[src/rtl/core_mdu.sv]
// Iterative RISC-V M-extension multiply/divide unit (shift-add multiply, restoring divide).
// Latency: XLEN+1 cycles from accept to o_valid; divide-by-zero and signed overflow take 1 cycle.
// Backpressure: accepts only in IDLE; holds the result in DONE until i_ready; i_flush aborts at any time.
module core_mdu #(
  parameter int XLEN = 32
) (
  input  logic            i_clk,
  input  logic            i_rst_n,
  input  logic            i_valid,
  output logic            o_ready,
  input  logic [2:0]      i_funct3,
  input  logic [XLEN-1:0] i_num1u,
  input  logic [XLEN-1:0] i_num2u,
  input  logic            i_flush,
  output logic            o_valid,
  input  logic            i_ready,
  output logic [XLEN-1:0] o_res,
  output logic            o_busy
);

  localparam int CW = $clog2(XLEN) + 1;

  localparam logic [1:0] S_IDLE = 2'd0;
  localparam logic [1:0] S_CALC = 2'd1;
  localparam logic [1:0] S_DONE = 2'd2;

  logic [1:0]        state_q;
  logic [2:0]        f3_q;
  logic [XLEN-1:0]   mcand_q;   // multiplicand for MUL*, divisor magnitude for DIV*/REM*
  logic [2*XLEN-1:0] acc_q;     // {hi, lo}: product/multiplier or remainder/dividend-quotient
  logic [CW-1:0]     cnt_q;
  logic              neg_quo_q; // negate product or quotient at completion
  logic              neg_rem_q; // negate remainder at completion
  logic [XLEN-1:0]   res_q;

  logic              accept;
  logic              a_sgn, b_sgn, a_neg, b_neg;
  logic [XLEN-1:0]   a_mag, b_mag;
  logic              is_div, div_zero, div_ovf;
  logic [XLEN-1:0]   special_res;
  logic [XLEN:0]     mul_sum;
  logic [XLEN:0]     div_sh;
  logic              div_ge;
  logic [XLEN-1:0]   div_rem_nx;
  logic [2*XLEN-1:0] acc_nx;
  logic [2*XLEN-1:0] prod_fix;
  logic [XLEN-1:0]   quo_fix, rem_fix, fin_res;
  logic              last;

  assign o_ready = (state_q == S_IDLE);
  assign o_valid = (state_q == S_DONE);
  assign o_busy  = (state_q == S_CALC);
  assign o_res   = o_valid ? res_q : '0;

  assign accept = i_valid & o_ready & ~i_flush;
  assign last   = (cnt_q == CW'(XLEN - 1));

  // Operand decode: signedness, magnitudes and the single-cycle special cases
  always_comb begin
    a_sgn    = (i_funct3 == 3'b001) | (i_funct3 == 3'b010) | (i_funct3 == 3'b100) | (i_funct3 == 3'b110);
    b_sgn    = (i_funct3 == 3'b001) | (i_funct3 == 3'b100) | (i_funct3 == 3'b110);
    a_neg    = a_sgn & i_num1u[XLEN-1];
    b_neg    = b_sgn & i_num2u[XLEN-1];
    a_mag    = a_neg ? (~i_num1u + 1'b1) : i_num1u;
    b_mag    = b_neg ? (~i_num2u + 1'b1) : i_num2u;
    is_div   = i_funct3[2];
    div_zero = is_div & (i_num2u == '0);
    div_ovf  = is_div & ~i_funct3[0] & (i_num1u == {1'b1, {(XLEN-1){1'b0}}}) & (&i_num2u);
    if (div_zero) special_res = i_funct3[1] ? i_num1u : '1;
    else          special_res = i_funct3[1] ? '0 : i_num1u;
  end

  // One iteration step plus sign correction of the completed value
  always_comb begin
    mul_sum    = {1'b0, acc_q[2*XLEN-1:XLEN]} + (acc_q[0] ? {1'b0, mcand_q} : '0);
    div_sh     = acc_q[2*XLEN-1:XLEN-1];
    div_ge     = (div_sh >= {1'b0, mcand_q});
    div_rem_nx = div_ge ? XLEN'(div_sh - {1'b0, mcand_q}) : div_sh[XLEN-1:0];
    if (f3_q[2]) acc_nx = {div_rem_nx, acc_q[XLEN-2:0], div_ge};
    else         acc_nx = {mul_sum, acc_q[XLEN-1:1]};
    prod_fix = neg_quo_q ? (~acc_nx + 1'b1) : acc_nx;
    quo_fix  = neg_quo_q ? (~acc_nx[XLEN-1:0] + 1'b1) : acc_nx[XLEN-1:0];
    rem_fix  = neg_rem_q ? (~acc_nx[2*XLEN-1:XLEN] + 1'b1) : acc_nx[2*XLEN-1:XLEN];
    case (f3_q)
      3'b000:          fin_res = prod_fix[XLEN-1:0];
      3'b100, 3'b101:  fin_res = quo_fix;
      3'b110, 3'b111:  fin_res = rem_fix;
      default:         fin_res = prod_fix[2*XLEN-1:XLEN];
    endcase
  end

  // Control FSM and datapath registers; flush overrides everything else
  always_ff @(posedge i_clk or negedge i_rst_n) begin
    if (!i_rst_n) begin
      state_q   <= S_IDLE;
      f3_q      <= '0;
      mcand_q   <= '0;
      acc_q     <= '0;
      cnt_q     <= '0;
      neg_quo_q <= 1'b0;
      neg_rem_q <= 1'b0;
      res_q     <= '0;
    end else if (i_flush) begin
      state_q <= S_IDLE;
      res_q   <= '0;
    end else begin
      case (state_q)
        S_IDLE: begin
          if (accept) begin
            f3_q      <= i_funct3;
            neg_quo_q <= a_neg ^ b_neg;
            neg_rem_q <= a_neg;
            cnt_q     <= '0;
            mcand_q   <= is_div ? b_mag : a_mag;
            acc_q     <= is_div ? {{XLEN{1'b0}}, a_mag} : {{XLEN{1'b0}}, b_mag};
            if (div_zero | div_ovf) begin
              res_q   <= special_res;
              state_q <= S_DONE;
            end else begin
              state_q <= S_CALC;
            end
          end
        end
        S_CALC: begin
          acc_q <= acc_nx;
          cnt_q <= cnt_q + 1'b1;
          if (last) begin
            res_q   <= fin_res;
            state_q <= S_DONE;
          end
        end
        S_DONE: begin
          if (i_ready) begin
            res_q   <= '0;
            state_q <= S_IDLE;
          end
        end
        default: state_q <= S_IDLE;
      endcase
    end
  end

endmodule

[config.mk]
export PLATFORM = ihp-sg13g2
export DESIGN_NAME = core_mdu
export DESIGN_NICKNAME = d
export VERILOG_FILES = /design/src/rtl/core_mdu.sv
export SDC_FILE = /design/constraint.sdc
export NUM_CORES = 1
export LEC_CHECK = 0
export BUFFER_PORTS_ARGS = -buffer_cell sg13g2_buf_2
export CAP_MARGIN = 20
export CORE_ASPECT_RATIO = 0.9
export CORE_MARGIN = 24
export CORE_UTILIZATION = 34
export DETAILED_ROUTE_END_ITERATION = 8
export PLACE_DENSITY = 0.53
export SETUP_SLACK_MARGIN = 0.15
export SLEW_MARGIN = 40
export SYNTH_ARGS = -nofsm -noshare
export SYNTH_HDL_FRONTEND = slang
export SYNTH_SLANG_ARGS = --single-unit
[constraint.sdc]
create_clock -name i_clk -period 9.7 [get_ports i_clk]
set_input_delay 1.94 -clock i_clk [delete_from_list [all_inputs] [get_ports i_clk]]
set_output_delay 1.94 -clock i_clk [all_outputs]
set_load 0.02 [all_outputs]
==> impl_metrics.csv, run 1 <==
group,metric,value,unit
outcome,status,"finished, violations left",
outcome,failed_checks,"fanout limit",
grt,grt_pass1_wl,147,mm
setup_path,crit_path_end_kind,"flop",
clock_tree,htreeDepth,5,
detailed_routing,dr_wl_metal4,5.34,mm
synth,ys_ff_latch,141,
synth,synth_area,34300,um^2
timing,maxSlewViolCount,0,
layout,layout-drive-gt1-share,6.29,%
floorplanning,start_util,34.3,%
pwr,p_per_area,126,nW/um^2
timing,rsz0062_at_grt,"false",
timing,tightest_slew,0.939,ns
setup_path,max_stage_delay,0.35,ns
clock_tree,cts_setup_buffers,0,
layout,area_delta_synth_final,4.40,%
synth,syn-num-nets,2997,
placement,gp_congestion,0.529,
hold_path,hold_class,"flop to flop",
floorplanning,pin_count,107,
placement,port_buffers,106,
timing,period_minus_slack,5.34,ns
setup_path,required,9.86,ns
synth,synth_flop_cell,"dfrbpq_1",
timing,setup_viol_count_final,0,
setup_path,r2r-start,"mcand_q[2]",
setup_path,r2r_cells,17,
clock_tree,clockRootBuffer,"buf_16",
synth,yosys_warnings,1,
pwr,vdd_ir_drop_max,0.00607,V
clock_tree,cts.sinks,141,
detailed_routing,routedWlPerCell,33.5,um
layout,antenna_cells,0,
timing,fin_skew,0.0110,ns
detailed_routing,viasPerCell,7.07,
synth,synth-seq-area-share,20.1,%
timing,slew_headroom,62.6,%
detailed_routing,dr_wl_metal3,48.3,mm
clock_tree,clkLatencyLatePin,0.30,ns
setup_path,path_delay_family,"simple AND/OR/NAND/NOR gates",
detailed_routing,drtIter0Drc,1377,
detailed_routing,wirelength,98.9,mm
floorplanning,row_count,79,
pwr,leakage,4130,nW
layout,layout.nets,3016,
grt,grt_usage,9.32,%
clock_tree,clockBufferDepth,3,
timing,hold_viol_final,0,
timing,fin_crit_sh,55.0,%
grt,grt_pass1_vias,20500,
clock_tree,postCtsHoldBufs,0,
grt,grt_start_max_net_pins,17,
placement,dp_hpwl,82.9,mm
floorplanning,die_y,349,um
run,maxCapViolCount,0,
setup_path,r2r-end,"res_q[29]",
setup_path,crit_fanout,7,
synth,yosysTopAreaCellShare,20.1,%
setup_path,worstPathCellList,"buf_2 > nor4_2 > nand4_1 > nor4_2 > nand4_1 > nor4_2 > nand2b_2 > or4_1 > nor3_2 > nand3b_1 > o21ai_1 > or2_1 > a22oi_1 > o21ai_1 > buf_1 > buf_1 > buf_1 > nand2_1 > a221oi_1 > a221oi_1",
grt,antenna_found_initial,0,
detailed_routing,first_pass_iters,5,
timing,drv_fanout,1,
setup_path,worstSetupStartpointType,"input pin",
detailed_routing,vias,20900,
clock_tree,clk_pin_slew,0.02,ns
setup_path,slowest_stage,"nand4_1",
setup_path,cp.depth,20,
grt,gr-total-overflow,0,
detailed_routing,ant_nets,0,
timing,holdWs,0.288,ns
setup_path,cp_num_buf_inv,4,
synth,synth.area.top_cells,"dfrbpq_1 (20%), o21ai_1 (9.4%), nand2_1 (7.0%), buf_1 (5.4%), mux2_1 (5.2%)",
setup_path,crit_type,"input pin to flop",
floorplanning,dieArea,134000,um^2
clock_tree,cts_tree,"done",
floorplanning,nWellTaps,0,
synth,synthCells,2925,
synth,synth.distinct_cells,38,
timing,max_clock_freq,0.187,GHz
setup_path,crit_path_start,"i_num2u[0]",
timing,tns,0,ns
synth,avgSynthCellArea,11.7,um^2
floorplanning,die_w,383,um
floorplanning,coreArea,99900,um^2
setup_path,arrival,5.49,ns
setup_path,worstSetupEndpoint,"res_q[31]",
setup_path,reg2reg_slack,4.67,ns
clock_tree,cts_buffers,49,
clock_tree,cts.repair.resized,0,
detailed_routing,drc_errors,0,
detailed_routing,metal2_length,45.1,mm
synth,synth_largest_area_cell,"dfrbpq_1",
[worst reg2reg max path, stage delays in order, from the launching register on]
cell      delay (ns)
dfrbpq_1        0.23
buf_1           0.19
nand2b_1        0.15
o21ai_1         0.15
a22oi_1         0.32
a221oi_1        0.49
or4_1           0.24
nand4_1         0.42
nand2_1         0.35
nor4_1          0.12
nor4_1          0.77
and4_1          0.42
nand3_1         0.24
nor4_2          0.31
a21oi_1         0.13
o21ai_1         0.13
a22oi_1         0.15
o21ai_1         0.12
[metrics by stage]
stage	setup WS (ns)	util, %	instance area, um^2	instances	total power, mW
global placement	4.22	33.6	33500	2893	3.41
floorplan	5.19	-	34300	2925	2.98
finish	4.36	35.9	35800	2955	4.50
detailed placement	4.07	33.6	33500	2893	3.44
CTS	4.42	35.9	35800	2955	4.45
global route	4.01	35.9	35800	2955	4.76
[cells by family after synthesis]
family / after synthesis / share of synthesized area (%)
buffers and inverters: 515 / 12.5
and+or+nand+nor: 1216 / 31.6
AOI/OAI and AO/OA: 763 / 22.5
DFF: 141 / 20.1
xor gates and xnor gates: 191 / 8.08
muxes: 99 / 5.24
[Yosys cell counts (59+ instances only)]
master    count
o21ai_1     357
nand2_1     333
buf_1       253
nor2_1      240
a21oi_1     188
dfrbpq_1    141
xnor2_1     115
buf_2       102
inv_1       101
mux2_1       99
nand3_1      96
nor3_1       82
and2_1       80
a22oi_1      77
xor2_1       76
a221oi_1     72
nand2b_1     69
a21o_1       67
nand4_1      59
[registers in the layout, indices dropped and copies added, names as in the netlist]
register,cells
res_q,32
mcand_q,32
neg_rem_q,1
cnt_q,6
neg_quo_q,1
acc_q,64
state_q,2
f3_q,3
[worst min-delay path by stage]
stage	to	cells past startpoint	slack (ns)	startpoint
after floorplan	acc_q[29]	2	0.27	acc_q[29]
after global placement	acc_q[47]	2	0.27	acc_q[47]
after detailed placement	acc_q[47]	2	0.27	acc_q[47]
after CTS	acc_q[47]	2	0.28	acc_q[47]
after global routing	acc_q[47]	2	0.30	acc_q[47]
final	acc_q[47]	2	0.29	acc_q[47]
[power by group]
| part | internal (mW) | switching, mW |
|---|---|---|
| Combinational | 0.795 | 1.53 |
| Clock | 0.735 | 0.271 |
| Sequential | 1.02 | 0.141 |
| Total | 2.55 | 1.95 |
[layer usage]
| metal | global-route usage, % | share of wire (%) | up-vias |
|---|---|---|---|
| Metal1 | - | - | 10100 |
| Metal2 | 20.8 | 46 | 9970 |
| Metal3 | 16.3 | 49 | 743 |
| Metal4 | 0.601 | 5.4 | 21 |
| Metal5 | 0.0278 | 0.15 | - |
[cells in the final DEF (no fill, tap or decap), types with 2 or more instances in the layout]
cell	Yosys	routed
xor2_1	76	76
and2_1	80	80
and3_1	28	28
nand3_1	96	96
nand4_1	59	59
or2_1	42	42
nor3_2	5	5
nand2_1	333	333
nor3_1	82	82
or4_1	17	17
nand2b_2	3	3
nand3b_1	14	14
nor4_1	37	37
mux2_1	99	99
nor2_1	240	240
or3_1	24	24
inv_1	101	114
a22oi_1	77	77
a21oi_2	2	2
buf_16	2	49
and4_1	17	17
nor2_2	2	2
dfrbpq_1	141	141
o21ai_1	357	357
inv_2	3	3
nor4_2	14	14
xnor2_1	115	115
a21o_1	67	67
nor2b_1	52	52
a21oi_1	188	188
nand2b_1	69	69
a221oi_1	72	72
buf_2	102	106
buf_1	253	273
[cell type report]
cell class / count / area [um^2]
Clock buffer: 49 / 2220
Clock inverter: 13 / 70.8
Fill cell: 6774 / 64100
Inverter: 104 / 572
Multi-Input combinational cell: 2269 / 23100
Sequential cell: 141 / 6910
Timing Repair Buffer: 379 / 2940
No activity file was read; power rests on OpenSTA's default activity.
==> inputs of run 2 (changes only) <==
clock period = 5.1 ns   (was 9.7 ns; I/O delays follow)
==> run 2 against run 1 <==
Compared with the run above:
- total power rose by 91%
- combinational power rose by 91%
- largest cell class unchanged
- final area rose by 0.50%
- the run still ends with fanout limit unresolved
==> impl_metrics.csv, run 2 (synthesized netlist as in run 1, its figures left out) <==
group,metric,value,unit
layout,layout.nets,3040,
grt,gr-total-overflow,0,
setup_path,r2r-end,"res_q[27]",
layout,layout-drive-gt1-share,6.31,%
clock_tree,clockBufferDepth,3,
setup_path,max_stage_delay,0.39,ns
setup_path,cpMostUsedCell,"o21ai_1",
grt,grt_start_max_net_pins,17,
clock_tree,clockRootBuffer,"buf_16",
pwr,leakage,4130,nW
setup_path,worstSetupStartpointType,"flop",
hold_path,hp-start,"acc_q[47]",
setup_path,path_delay_family,"simple AND/OR/NAND/NOR gates",
layout,final_cell_mix,"o21ai_1 (357), nand2_1 (333), buf_1 (295), nor2_1 (240), a21oi_1 (188)",
detailed_routing,routedWlPerCell,33.7,um
timing,drv_fanout,1,
detailed_routing,viasPerCell,7.07,
setup_path,crit_path_end_kind,"flop",
detailed_routing,first_pass_iters,5,
floorplanning,coreArea,99900,um^2
setup_path,r2r-start,"mcand_q[2]",
setup_path,arrival,4.39,ns
timing,maxSlewViolCount,0,
pwr,p_per_area,238,nW/um^2
setup_path,r2r_cells,19,
floorplanning,die_y,349,um
detailed_routing,route.top_layer_used,"Metal5",
layout,largest_register_ffs,64,
grt,antenna_found_initial,0,
placement,dp_hpwl,83.9,mm
detailed_routing,drtIter0Drc,1393,
timing,fin_crit_sh,82.8,%
detailed_routing,dr_wl_metal3,48.5,mm
floorplanning,nWellTaps,0,
detailed_routing,vias,21100,
timing,rsz0062_at_grt,"false",
clock_tree,clkLatencyLatePin,0.30,ns
timing,hold_viol_final,0,
layout,antenna_cells,0,
detailed_routing,ant_nets,0,
layout,reg.largest.list,"acc_q (64), mcand_q (32), res_q (32)",
clock_tree,cts_buffers,49,
setup_path,worstPathCellList,"buf_1 > nand2b_1 > o21ai_1 > a22oi_1 > a221oi_1 > or4_1 > nand4_1 > nand2_1 > buf_1 > buf_1 > nor3_1 > nand3b_1 > o21ai_1 > nand4_1 > or4_1 > o21ai_1 > xnor2_1 > a221oi_1 > o21ai_1",
detailed_routing,dr_wl_metal4,4.83,mm
timing,max_clock_freq,0.237,GHz
pwr,vdd_ir_drop_max,0.00955,V
placement,gp_congestion,0.532,
setup_path,reg2reg_slack,0.88,ns
timing,tightest_slew,0.612,ns
pwr,power,8.58,mW
layout,final_cell_area,36000,um^2
layout,regMostFlops,"acc_q",
placement,post_dp_cell_area,33700,um^2
grt,grt_pass1_wl,149,mm
setup_path,crit_type,"flop to flop",
setup_path,crit_fanout,8,
layout,layout_commonest_cell,"o21ai_1",
placement,port_buffers,106,
floorplanning,dieArea,134000,um^2
setup_path,slowest_stage,"a221oi_1",
outcome,status,"finished, violations left",
clock_tree,cts.sinks,141,
detailed_routing,wirelength,100,mm
grt,grt_pass1_vias,20600,
layout,final_core_util,36.0,%
layout,seq_area,6910,um^2
detailed_routing,drc_errors,0,
timing,tns,0,ns
clock_tree,cts_tree,"done",
hold_path,hold_class,"flop to flop",
clock_tree,clk_pin_slew,0.02,ns
setup_path,required,5.27,ns
setup_path,cp_num_buf_inv,3,
timing,setup_viol_count_final,0,
floorplanning,start_util,34.3,%
timing,period_minus_slack,4.22,ns
outcome,failed_checks,"fanout limit",
detailed_routing,metal2_length,46.9,mm
layout,area_delta_synth_final,4.92,%
timing,fin_skew,0.0162,ns
floorplanning,row_count,79,
layout,num-fill-cells,6712,
hold_path,holdPathStages,2,
floorplanning,die_w,383,um
grt,grt_usage,9.46,%
clock_tree,postCtsHoldBufs,0,
timing,slew_headroom,75.6,%
layout,multi_input_area,23100,um^2
clock_tree,cts_setup_buffers,0,
hold_path,hold_end,"acc_q[47]",
floorplanning,pin_count,107,
clock_tree,htreeDepth,5,
clock_tree,cts.repair.resized,0,
run,maxCapViolCount,0,
## run 2: changes by cell type in the layout (fill, tap and decap cells not counted)
| cell | before | now |
|---|---|---|
| buf_2 | 106 | 108 |
| buf_1 | 273 | 295 |
## run 2: layout make-up
class                      count  share of cell area (%)
multi-input combinational   2269                    64.2
sequential                   141                    19.2
timing repair buffer         403                    8.67
clock buffer                  49                    6.17
inverter                     104                    1.59
clock inverter                13                   0.197
## run 2: worst reg2reg max path, stage by stage (launching register included)
cell and delay (ns):
dfrbpq_1 0.21, buf_1 0.18, nand2b_1 0.13, o21ai_1 0.11
a22oi_1 0.29, a221oi_1 0.40, or4_1 0.22, nand4_1 0.32
nand2_1 0.15, buf_1 0.18, buf_1 0.19, nor3_1 0.07
nand3b_1 0.14, o21ai_1 0.33, nand4_1 0.36, or4_1 0.27
o21ai_1 0.12, xnor2_1 0.09, a221oi_1 0.25, o21ai_1 0.09
## run 2: metrics by stage
stage / cells / setup slack (ns) / hold slack (ns)
4_1_cts: 2979 / 0.968 / 0.289
5_1_grt: 2979 / 0.575 / 0.312
2_1_floorplan: 2925 / 1.51 / 0.272
3_3_place_gp: 2917 / 0.840 / 0.271
3_5_place_dp: 2917 / 0.675 / 0.283
6_report: 2979 / 0.877 / 0.281
## run 2: power breakdown
group | internal (mW) | switching (mW) | total (mW)
registers | 1.94 | 0.268 | 2.21
logic | 1.53 | 2.90 | 4.44
clock network | 1.40 | 0.531 | 1.93
total | 4.87 | 3.70 | 8.58
## run 2: worst max path at each step
stage	from	endpoint	slack, ns	depth (start not counted)
after global routing	mcand_q[2]	res_q[27]	0.57	19
after CTS	mcand_q[20]	res_q[31]	0.97	19
after floorplan	i_num1u[0]	res_q[21]	1.51	22
final	mcand_q[2]	res_q[27]	0.88	19
after detailed placement	i_num2u[0]	res_q[30]	0.67	19
after global placement	i_num2u[0]	res_q[30]	0.84	19
## run 2: per-layer routing
layer / vias to the layer above / track usage (%)
Metal5: - / 0.0530
Metal4: 8 / 0.393
Metal3: 763 / 16.3
Metal2: 10100 / 21.7
Metal1: 10200 / -
